===== src/rtl/gamepad_button_events.sv =====
// gamepad_button_events
//   Turns the 12 raw button levels from the gamepad Pmod decoder into
//   frame-synchronous debounced levels and one-cycle event pulses. Game logic
//   steps on these events rather than on raw levels.
//
//   All state changes happen only on clock edges where frame_tick is high.
//   Each button has its own debounce candidate flag and its own IDLE/DELAY/REPEAT
//   auto-repeat FSM with a frame counter.
//
// Ports
//   clk            in   system/pixel clock
//   rst_n          in   asynchronous active-low reset
//   btn_raw        in   [N_BTN] decoder button levels, 1 = pressed
//   is_present     in   controller detected; 0 forces every button released
//   frame_tick     in   one-cycle pulse per frame (any strobe is acceptable)
//   held           out  [N_BTN] debounced button level
//   press          out  [N_BTN] one-cycle pulse on a committed press
//   release_pulse  out  [N_BTN] one-cycle pulse on a committed release
//                       ("release" itself is a reserved word)
//   evt            out  [N_BTN] one-cycle pulse on press and on every auto-repeat
module gamepad_button_events #(
  parameter int N_BTN         = 12,
  parameter int DELAY_FRAMES  = 20,
  parameter int REPEAT_FRAMES = 4,
  parameter int CNT_W         = 6
) (
  input  logic             clk,
  input  logic             rst_n,
  input  logic [N_BTN-1:0] btn_raw,
  input  logic             is_present,
  input  logic             frame_tick,
  output logic [N_BTN-1:0] held,
  output logic [N_BTN-1:0] press,
  output logic [N_BTN-1:0] release_pulse,
  output logic [N_BTN-1:0] evt
);

  typedef enum logic [1:0] {
    ST_IDLE   = 2'd0,
    ST_DELAY  = 2'd1,
    ST_REPEAT = 2'd2
  } state_t;

  // Compare values are one bit wider than the counter so that cnt+1 never
  // overflows before the compare.
  localparam logic [CNT_W:0] DLY_CMP = (CNT_W+1)'(DELAY_FRAMES);
  localparam logic [CNT_W:0] REP_CMP = (CNT_W+1)'(REPEAT_FRAMES);

  state_t           state_r [N_BTN];
  state_t           state_s [N_BTN];
  logic [CNT_W-1:0] cnt_r   [N_BTN];
  logic [CNT_W-1:0] cnt_s   [N_BTN];
  logic [CNT_W:0]   inc_s;

  logic [N_BTN-1:0] cand_r, cand_s;
  logic [N_BTN-1:0] held_r, held_s;
  logic [N_BTN-1:0] press_r, press_s;
  logic [N_BTN-1:0] release_r, release_s;
  logic [N_BTN-1:0] evt_r, evt_s;

  assign held          = held_r;
  assign press         = press_r;
  assign release_pulse = release_r;
  assign evt           = evt_r;

  // Next-state and pulse logic for every button's debounce and repeat FSM.
  always_comb begin
    inc_s     = '0;
    cand_s    = cand_r;
    held_s    = held_r;
    press_s   = '0;
    release_s = '0;
    evt_s     = '0;
    for (int i = 0; i < N_BTN; i++) begin
      state_s[i] = state_r[i];
      cnt_s[i]   = cnt_r[i];
    end

    for (int i = 0; i < N_BTN; i++) begin
      inc_s = {1'b0, cnt_r[i]} + {{CNT_W{1'b0}}, 1'b1};
      if (frame_tick) begin
        if (!is_present) begin
          // Unplug: drop everything, report release for whatever was held.
          release_s[i] = held_r[i];
          held_s[i]    = 1'b0;
          cand_s[i]    = 1'b0;
          state_s[i]   = ST_IDLE;
          cnt_s[i]     = '0;
        end else if ((btn_raw[i] != held_r[i]) && cand_r[i]) begin
          // Second consecutive disagreeing sample: commit the new level.
          // A release commit overrides any repeat expiry on the same tick.
          held_s[i] = btn_raw[i];
          cand_s[i] = 1'b0;
          cnt_s[i]  = '0;
          if (btn_raw[i]) begin
            press_s[i] = 1'b1;
            evt_s[i]   = 1'b1;
            state_s[i] = ST_DELAY;
          end else begin
            release_s[i] = 1'b1;
            state_s[i]   = ST_IDLE;
          end
        end else begin
          // A pending release candidate does not pause repeat counting.
          cand_s[i] = (btn_raw[i] != held_r[i]);
          case (state_r[i])
            ST_IDLE: begin
              cnt_s[i] = '0;
            end
            ST_DELAY: begin
              if (inc_s == DLY_CMP) begin
                evt_s[i]   = 1'b1;
                cnt_s[i]   = '0;
                state_s[i] = ST_REPEAT;
              end else begin
                cnt_s[i] = inc_s[CNT_W-1:0];
              end
            end
            ST_REPEAT: begin
              if (inc_s == REP_CMP) begin
                evt_s[i] = 1'b1;
                cnt_s[i] = '0;
              end else begin
                cnt_s[i] = inc_s[CNT_W-1:0];
              end
            end
            default: begin
              state_s[i] = ST_IDLE;
              cnt_s[i]   = '0;
            end
          endcase
        end
      end else begin
        // No frame tick: state holds, pulses stay low.
        cand_s[i] = cand_r[i];
      end
    end
  end

  // State, counter and registered-output update.
  always_ff @(posedge clk or negedge rst_n) begin
    if (!rst_n) begin
      cand_r    <= '0;
      held_r    <= '0;
      press_r   <= '0;
      release_r <= '0;
      evt_r     <= '0;
      for (int i = 0; i < N_BTN; i++) begin
        state_r[i] <= ST_IDLE;
        cnt_r[i]   <= '0;
      end
    end else begin
      cand_r    <= cand_s;
      held_r    <= held_s;
      press_r   <= press_s;
      release_r <= release_s;
      evt_r     <= evt_s;
      for (int i = 0; i < N_BTN; i++) begin
        state_r[i] <= state_s[i];
        cnt_r[i]   <= cnt_s[i];
      end
    end
  end

endmodule


===== config.mk =====
export PLATFORM = asap7
export DESIGN_NAME = gamepad_button_events
export DESIGN_NICKNAME = d
export VERILOG_FILES = /design/src/rtl/gamepad_button_events.sv
export SDC_FILE = /design/constraint.sdc
export NUM_CORES = 1
export LEC_CHECK = 0
export BUFFER_PORTS_ARGS = -buffer_cell BUFx2_ASAP7_75t_R
export CAP_MARGIN = 20
export CORE_MARGIN = 0.75
export CORE_UTILIZATION = 55
export CORNER = BC
export DETAILED_ROUTE_END_ITERATION = 8
export PLACE_DENSITY_LB_ADDON = 0.12
export SKIP_LAST_GASP = 1
export SLEW_MARGIN = 20
export SYNTH_ARGS = -nofsm -noshare
export SYNTH_HDL_FRONTEND = slang
export SYNTH_SLANG_ARGS = --single-unit

===== constraint.sdc =====
# times in ps, capacitances in fF
create_clock -name clk -period 210 [get_ports clk]
set_clock_uncertainty 15 [all_clocks]
set_input_delay 10.5 -clock clk [delete_from_list [all_inputs] [get_ports clk]]
set_output_delay 10.5 -clock clk [all_outputs]
set_load 0.5 [all_outputs]

==> results of run 1 <==
==> final timing paths <==
kind | startpoint | to | slack [ps] | cells past startpoint
worst min register to register | cnt_r[23] | cnt_r[23] | 29 | 1
worst max-delay path | cnt_r[13] | cnt_r[16] | 10 | 5
min in group asynchronous | rst_n | cnt_r[20] | 7 | 7
max in group asynchronous | rst_n | cnt_r[66] | 126 | 7
worst max register to register | cnt_r[13] | cnt_r[16] | 10 | 5
worst min-delay path | frame_tick | cnt_r[64] | 4 | 5
==> worst max-delay path, delay by kind of cell (launching register included) <==
kind / cells / cell delay (ps)
flops: 1 / 52
simple gates: 2 / 59
compound gates: 3 / 67
==> layout by cell type, fill, tap and decap left out, types with 2 or more instances in the layout <==
cell / n
OR2x2: 30
XNOR2x2: 21
AO21x1: 91
INVx1: 139
XOR2x2: 20
NOR3x1: 2
AND3x1: 60
AO221x1: 2
OR4x1: 12
OA211x2: 20
TIEHIx1: 156
AOI211x1: 7
AOI21x1: 15
AND2x2: 38
BUFx10: 16
OA21x2: 40
DFFASRHQNx1: 156
OAI22x1: 17
OAI21x1: 25
NAND2x1: 44
INVx4: 3
OR3x1: 13
NOR2x1: 27
BUFx6f: 4
AO22x1: 7
OR5x1: 13
AND4x1: 42
BUFx2: 151
BUFx12: 3
INVx3: 5
AO32x1: 16
BUFx3: 39
AO21x2: 2
AND5x1: 21
==> final cells by class <==
class / count / area (µm²) / share of cell area
clock buffer: 21 / 4.24 / 0.0271
clock inverter: 9 / 0.729 / 0.00465
inverter: 140 / 6.14 / 0.0391
multi-input combinational: 588 / 61.5 / 0.392
sequential: 156 / 59.1 / 0.377
tap: 112 / 3.27 / 0.0208
tie: 156 / 6.82 / 0.0435
timing repair buffer: 194 / 15.0 / 0.0957
==> metal layers <==
layer	vias to the layer above	GRT usage	share of wire
M6	0	0	0
M3	497	0.226	0.53
M4	53	0.0208	0.079
M2	5385	0.240	0.37
M7	-	0	0
M1	3722	-	-
M5	0	0.0200	0.016
==> Yosys cell counts, types with 13 or more instances <==
library cell / count / area (µm²)
AND2x2: 38 / 3.32
AND3x1: 60 / 5.25
AND4x1: 42 / 4.29
AND5x1: 21 / 2.45
AO21x1: 91 / 7.96
AO32x1: 16 / 1.87
AOI21x1: 15 / 1.75
BUFx2: 43 / 3.13
DFFASRHQNx1: 156 / 59.1
INVx1: 140 / 6.12
NAND2x1: 44 / 3.85
NOR2x1: 27 / 2.36
OA211x2: 20 / 2.33
OA21x2: 40 / 4.08
OAI21x1: 25 / 2.92
OAI22x1: 17 / 2.48
OR2x2: 30 / 2.62
OR3x1: 13 / 1.14
OR5x1: 13 / 1.52
XNOR2x2: 21 / 3.37
XOR2x2: 20 / 3.21
==> stage by stage <==
step / worst slack [ps] / cells / hold slack, ps / instance area, µm² / total power, mW
after floorplan: 10.2 / 1085 / -21.4 / 137 / 1.24
after global placement: 17.1 / 1257 / -0.0332 / 145 / 1.33
after detailed placement: 14.1 / 1257 / -0.131 / 145 / 1.34
after CTS: 10.6 / 1376 / 1.50 / 157 / 2.40
after global routing: 7.25 / 1376 / 2.85 / 157 / 2.47
final: 10.4 / 1376 / 3.55 / 157 / 2.40
==> flip-flops by register name, summed over array words and instances (netlist names) <==
name,cells
cnt_r,72
state_r,24
cand_r,12
evt,12
held,12
press,12
release_pulse,12
==> power by group <==
group / total (mW) / internal (mW) / switching [mW]
clock network: 1.03 / 0.589 / 0.444
registers: 0.845 / 0.765 / 0.0801
logic: 0.518 / 0.238 / 0.279
total: 2.40 / 1.59 / 0.803
==> cells by family after synthesis <==
family | share of synthesized area
and+or+nand+nor | 0.220
AOI/OAI and AO/OA | 0.202
buffers and inverters | 0.0725
DFF | 0.455
xor gates and xnor gates | 0.0506
other | 0.000336
==> what timing repair did <==
action,CTS,global route
hold buffers,89,0
hold endpoints to repair,271,0
endpoints found under the setup margin,0,0
==> results.json, run 1 <==
{
  "postCtsResizedCells": 0,
  "rows": 56,
  "wl_m3_um": 1260,
  "ys.flop_type": "DFFASRHQNx1",
  "final_util": 0.676,
  "ys_seq_area_frac": 0.455,
  "hp-class": "in -> reg",
  "grt_pass1_wl_um": 4000,
  "dr.pass1.iters": 4,
  "startpoint_type": "register",
  "clock_path_buffers": 2,
  "clock.fmax_mhz": 5010,
  "place.gp.congestion": 0.541,
  "critPathMaxFanout": 5,
  "drt_iter0_drc": 162,
  "cp_cell_sequence": "OR2x2 -> OR5x1 -> AO21x1 -> OA211x2 -> AO21x1",
  "wl_m2_um": 873,
  "post_cts.repair.setup_buffers": 0,
  "die_height_um": 16.9,
  "io_buffer_count": 63,
  "core_um2": 232,
  "yosys_warnings": 1,
  "hold_viol": 0,
  "cts_sinks": 156,
  "rsz0062_at_grt": "false",
  "insertion_delay_ps": 62,
  "slew_headroom": 0.604,
  "die_w_um": 16.9,
  "wl_m4_um": 186,
  "start_util": 0.561,
  "antenna_left": 0,
  "maxSlewViolCount": 0,
  "drive_gt1_frac": 0.315,
  "wl_per_cell_um": 1.72,
  "grt_max_degree": 57,
  "p_leak_nw": 79.3,
  "tightestPinTransition_ps": 127,
  "numCtsBuffers": 17,
  "arrival_ps": 240,
  "p_per_area_nw_per_um2": 15300,
  "fin_nets": 1269,
  "cp_slowest_cell": "DFFASRHQNx1",
  "vias_per_cell": 7.02,
  "cp-end-kind": "register",
  "gr-total-overflow": 0,
  "die_area_um2": 285,
  "period_share": 0.950,
  "place_hpwl_um": 1640,
  "synthArstFlopShare": 1.00,
  "setup_viol": 0,
  "cpMostUsedCell": "AO21x1",
  "synth.ff_latch_count": 156,
  "fillers": 1244,
  "cts_tree": "built",
  "cp.required_ps": 251,
  "syn_to_final_growth_pct": 20.5,
  "drcViolationCount": 0,
  "timing.final.crit_period_ps": 200,
  "final.setup.tns_ps": 0,
  "cts_root_buf": "BUFx4",
  "via_count": 9657,
  "synthCells": 930,
  "drv_cap": 0,
  "ir_drop_mv": 8.39,
  "synthDistinctLibCells": 32,
  "worst_path_largest_cell_delay_ps": 52,
  "track_usage": 0.104,
  "critical_path_class": "reg -> reg",
  "outcome": "finished clean",
  "syn_avg_cell_area_um2": 0.140,
  "syn-cell-area_um2": 130,
  "path_clk_slew_ps": 12,
  "finalWirelength_um": 2360,
  "n_antenna_cell": 0,
  "pin_count": 64,
  "cts_max_level": 4,
  "grt_pass1_vias": 8952
}
(Power assumes the default switching activity.)
==> run 2: changes to the inputs <==
ABC_AREA = 1   (was not set)
==> run 2 against run 1 <==
Effect of this change:
- die area rose by 5.1%
- maximum frequency rose by 0.47%
- sequential share of layout area fell by 1.9 points
- synthesized cell count rose by 6.1%
- power rose by 3.3%
- global-route usage fell by 0.66 points
- critical path depth rose by 3
- register-to-register slack barely moved
- setup slack improved by 0.93 ps
- cell count rose by 5.7%
- largest power group unchanged
- worst hold slack got worse by 1.7 ps
==> results.json, run 2 <==
{
  "outcome": "finished clean",
  "die_w_um": 17.3,
  "cts_root_buf": "BUFx4",
  "final.setup.tns_ps": 0,
  "via_count": 9219,
  "pre_cts_ws_ps": 27.4,
  "yosys_warnings": 1,
  "largest_reg_flops": 72,
  "drcViolationCount": 0,
  "final_common_cell": "INVx1",
  "final_util": 0.669,
  "cpMostUsedCell": "INVx1",
  "arrival_ps": 231,
  "yosysMostFrequentCell": "INVx1",
  "place_hpwl_um": 1650,
  "p_leak_nw": 82.6,
  "grt_max_degree": 41,
  "reg_top3": "cnt_r: 72 flops, state_r: 24 flops",
  "die_height_um": 17.3,
  "dr.pass1.iters": 4,
  "fillers": 1379,
  "cts_tree": "built",
  "final_cell_mix": "INVx1 (192), BUFx2 (161), DFFASRHQNx1 (156), TIEHIx1 (156), OAI21x1 (88)",
  "finalWirelength_um": 2280,
  "synth_top_area_frac": 0.430,
  "slew_headroom": 0.624,
  "die_area_um2": 300,
  "drive_gt1_frac": 0.292,
  "numCtsBuffers": 17,
  "start_util": 0.557,
  "grt_pass1_wl_um": 3950,
  "ir_drop_mv": 5.89,
  "hp-class": "in -> reg",
  "critPathMaxFanout": 5,
  "cts_sinks": 156,
  "syn_avg_cell_area_um2": 0.139,
  "cp.buffers_inverters": 3,
  "synth_common_cells": "INVx1 (192), DFFASRHQNx1 (156), OAI21x1 (88)",
  "setup_viol": 0,
  "drt_iter0_drc": 168,
  "synthDistinctLibCells": 40,
  "hold_viol": 0,
  "max_flop_register": "cnt_r",
  "layout_setup_ws_ps": 11.4,
  "wl_per_cell_um": 1.57,
  "synth.ff_latch_count": 156,
  "vias_per_cell": 6.34,
  "fin_nets": 1342,
  "timing.final.crit_period_ps": 199,
  "antenna_left": 0,
  "p_per_area_nw_per_um2": 15000,
  "drv_cap": 0,
  "critPathTopFamily": "flip-flops",
  "startpoint_type": "register",
  "syn_to_final_growth_pct": 20.3,
  "syn-cell-area_um2": 137,
  "cp-end-kind": "register",
  "io_buffer_count": 63,
  "grt_pass1_vias": 8895,
  "synthCells": 987,
  "rsz0062_at_grt": "false",
  "ys.flop_type": "DFFASRHQNx1",
  "maxSlewViolCount": 0,
  "cp_cell_sequence": "INVx1 -> NOR2x1 -> INVx1 -> AO21x1 -> OAI21x1 -> NAND2x1 -> AOI21x1 -> BUFx2",
  "core_um2": 247,
  "gr-total-overflow": 0,
  "n_antenna_cell": 0,
  "rows": 58,
  "track_usage": 0.0972,
  "tightestPinTransition_ps": 120,
  "period_share": 0.946,
  "worst_path_largest_cell_delay_ps": 53,
  "critical_path_class": "reg -> reg",
  "insertion_delay_ps": 64,
  "clock.fmax_mhz": 5030,
  "path_clk_slew_ps": 13,
  "cts_max_level": 4,
  "clock_path_buffers": 2,
  "ys_seq_area_frac": 0.430,
  "netlist_top_cells_area": "DFFASRHQNx1 (43%), OAI21x1 (7.5%), AOI21x1 (6.5%), INVx1 (6.1%), XOR2x2 (6.1%)",
  "synthArstFlopShare": 1.00,
  "total_power_mw": 2.47,
  "cp.required_ps": 243,
  "place.gp.congestion": 0.557,
  "hold-worst-slack_ps": 1.84,
  "pin_count": 64,
  "cp_slowest_cell": "DFFASRHQNx1",
  "post_cts.repair.setup_buffers": 0,
  "yosys.area.top_type": "DFFASRHQNx1"
}
run 2: cell count changes in the layout (fill, tap and decap cells not counted), sizes merged, moves of 17 or more:
cell,change
XOR2,+33
AND3,-20
NOR2,+52
INV,+58
AO21,-58
AND4,-28
OAI21,+63
AOI21,+61
OA21,-29
AND2,+17
run 2: path summary, 6_finish.rpt:
check                             endpoint  slack [ps]        from  cells after the start
worst max-delay path             cnt_r[19]          11  state_r[6]                      8
worst min-delay path             cnt_r[20]           2  frame_tick                      6
worst max register to register   cnt_r[19]          11  state_r[6]                      8
worst min register to register  state_r[9]          25  state_r[9]                      1
max in group asynchronous         cnt_r[0]          95       rst_n                      7
min in group asynchronous        cnt_r[58]           6       rst_n                      6
run 2: worst register-to-register path, stage delays in order (launching register included):
cell         delay, ps
DFFASRHQNx1         53
INVx1               16
NOR2x1              15
INVx1                7
AO21x1              21
OAI21x1              8
NAND2x1             20
AOI21x1             13
BUFx2               14
run 2: layer usage:
metal  vias up  routed length [µm]  part of all wire  GRT usage
M1        3680                   -                 -          -
M2        5125                 888              0.39      0.226
M3         361                1200              0.53      0.209
M4          53                 153             0.067     0.0181
M5           0                  38             0.017     0.0206
M6           0                   0                 0          0
M7           -                   0                 0          0
run 2: per-stage QoR:
stage                     area, µm²  std cells
after floorplan                 144       1142
after global placement          153       1325
after detailed placement        153       1325
after CTS                       165       1455
after global routing            165       1455
final                           165       1455
run 2: logic make-up after synthesis:
kind of cell | after synthesis | share of synthesized area
AOI/OAI and AO/OA | 246 | 0.209
xor gates and xnor gates | 68 | 0.0800
buffers and inverters | 222 | 0.0796
DFF | 156 | 0.430
other | 1 | 0.000318
and+or+nand+nor | 294 | 0.201
run 2: layout make-up:
cell class / instances / area [µm²] / area share
Multi-Input combinational cell: 608 / 67.3 / 0.407
Sequential cell: 156 / 59.1 / 0.358
Timing Repair Buffer: 188 / 14.6 / 0.0883
Inverter: 199 / 8.86 / 0.0536
Tie cell: 156 / 6.82 / 0.0413
Clock buffer: 24 / 4.51 / 0.0273
Tap cell: 116 / 3.38 / 0.0205
Clock inverter: 8 / 0.671 / 0.00406
run 2: what timing repair did:
item / 4_1_cts / 5_1_grt
endpoints found under the hold margin: 306 / 0
hold buffers: 98 / 0
resized for setup: 0 / 0
run 2: power breakdown:
| part | total [mW] | internal [mW] | switching, mW |
|---|---|---|---|
| Sequential | 0.838 | 0.763 | 0.0750 |
| Combinational | 0.581 | 0.241 | 0.340 |
| Clock | 1.06 | 0.609 | 0.446 |
==> run 3: changes to the inputs <==
CORE_UTILIZATION = 50   (was 55)
==> run 3 against run 2 <==
Effect of this change:
- clock power barely moved
- routed wire length rose by 0.74%
- critical path type unchanged
- critical endpoint is now cnt_r[24]
- largest power group unchanged
- largest cell class unchanged
- cell count rose by 0.27%
- setup slack got worse by 2.2 ps
- worst hold slack got worse by 1.8 ps
==> results.json, run 3 (synthesis results as in run 2) <==
{
  "fin_nets": 1340,
  "reg_top3": "cnt_r: 72 flops, state_r: 24 flops",
  "seqCellArea_um2": 59.1,
  "insertion_delay_ps": 64,
  "place.gp.congestion": 0.534,
  "hold_viol": 0,
  "slew_headroom": 0.695,
  "total_power_mw": 2.45,
  "cts_sinks": 156,
  "final.setup.tns_ps": 0,
  "die_height_um": 18.1,
  "p_per_area_nw_per_um2": 14800,
  "n_antenna_cell": 0,
  "cp-end-kind": "register",
  "clock_path_buffers": 2,
  "die_w_um": 18.1,
  "timing.rr.start": "held[7]",
  "final_common_cell": "INVx1",
  "track_usage": 0.0910,
  "maxSlewViolCount": 0,
  "clock.fmax_mhz": 4980,
  "path_clk_slew_ps": 14,
  "final_cell_mix": "INVx1 (192), BUFx2 (159), DFFASRHQNx1 (156), TIEHIx1 (156), OAI21x1 (88)",
  "cts_max_level": 4,
  "placedCellCount": 1330,
  "gr-total-overflow": 0,
  "place_hpwl_um": 1650,
  "arrival_ps": 234,
  "numCtsBuffers": 17,
  "fillers": 1509,
  "cts_root_buf": "BUFx4",
  "multi_input_area_um2": 67.3,
  "vias_per_cell": 6.28,
  "grt_pass1_wl_um": 3930,
  "start_util": 0.505,
  "finalWirelength_um": 2300,
  "drv_cap": 0,
  "die_area_um2": 327,
  "stdcell_count": 1459,
  "rsz0062_at_grt": "false",
  "dr.pass1.iters": 4,
  "outcome": "finished clean",
  "layout_setup_ws_ps": 9.15,
  "max_flop_register": "cnt_r",
  "largest_reg_flops": 72,
  "io_buffer_count": 63,
  "tightestPinTransition_ps": 97.6,
  "grt_pass1_vias": 8676,
  "rows": 61,
  "antenna_left": 0,
  "via_count": 9167,
  "cp.required_ps": 244,
  "rr_worst_depth": 7,
  "pin_count": 64,
  "startpoint_type": "register",
  "syn_to_final_growth_pct": 20.8,
  "pre_cts_ws_ps": 26.7,
  "drive_gt1_frac": 0.291,
  "cts_tree": "built",
  "r2r_setup_slack_ps": 9,
  "drt_iter0_drc": 209,
  "drcViolationCount": 0,
  "r2r-end": "cnt_r[24]",
  "critical_path_class": "reg -> reg",
  "grt_max_degree": 46,
  "timing.final.crit_period_ps": 201,
  "period_share": 0.956,
  "setup_viol": 0,
  "core_um2": 272,
  "wl_per_cell_um": 1.58,
  "critPathMaxFanout": 5,
  "ir_drop_mv": 7.41,
  "p_leak_nw": 82.6,
  "hp-class": "in -> async"
}
-- run 3: final cells by class --
cell class | instances | share of cell area
multi-input combinational | 608 | 0.406
sequential | 156 | 0.356
tap | 122 | 0.0214
timing repair buffer | 186 | 0.0887
clock inverter | 13 | 0.0113
clock buffer | 19 | 0.0221
inverter | 199 | 0.0534
tie | 156 | 0.0411
-- run 3: layer usage --
metal  vias up  share of wire  routed length [µm]  GRT usage
M1        3675              -                   -          -
M2        5111           0.41                 932      0.217
M3         328           0.51                1180      0.190
M4          53          0.064                 148     0.0196
M5           0          0.018                  41     0.0192
M6           0              0                   0          0
M7           -              0                   0          0
-- run 3: worst max-delay path, stage by stage, from the launching register on --
cell         delay (ps)
DFFASRHQNx1          50
XNOR2x1              23
AOI21x1              16
INVx1                15
AOI21x1              16
OAI21x1              22
AOI21x1              13
BUFx2                14
-- run 3: what timing repair did --
action / CTS / global route
setup endpoints to repair: 0 / 0
resized for setup: 0 / 0
hold buffers: 97 / 0
hold endpoints to repair: 298 / 0
setup buffers: 0 / 0
-- run 3: worst max path at each step --
stage,from,endpoint,slack [ps],cells past startpoint
3_5_place_dp,held[7],cnt_r[26],27,6
2_1_floorplan,cnt_r[12],cnt_r[12],33,6
4_1_cts,held[7],cnt_r[25],9,7
5_1_grt,held[7],cnt_r[24],3,7
6_report,held[7],cnt_r[24],9,7
3_3_place_gp,held[0],state_r[22],30,7
-- run 3: metrics by stage --
step / util / hold slack, ps / area [µm²]
6_report: 0.610 / 0.0677 / 166
3_5_place_dp: 0.563 / 4.74 / 153
5_1_grt: 0.610 / 1.36 / 166
4_1_cts: 0.610 / 0.600 / 166
2_1_floorplan: - / -21.4 / 144
3_3_place_gp: 0.563 / 4.49 / 153
-- run 3: report_power, final --
part,leakage (nW),switching (mW),internal [mW],total [mW]
combinational,62.2,0.340,0.243,0.583
clock,4.46,0.496,0.531,1.03
sequential,15.9,0.0756,0.762,0.838
total,82.6,0.912,1.54,2.45
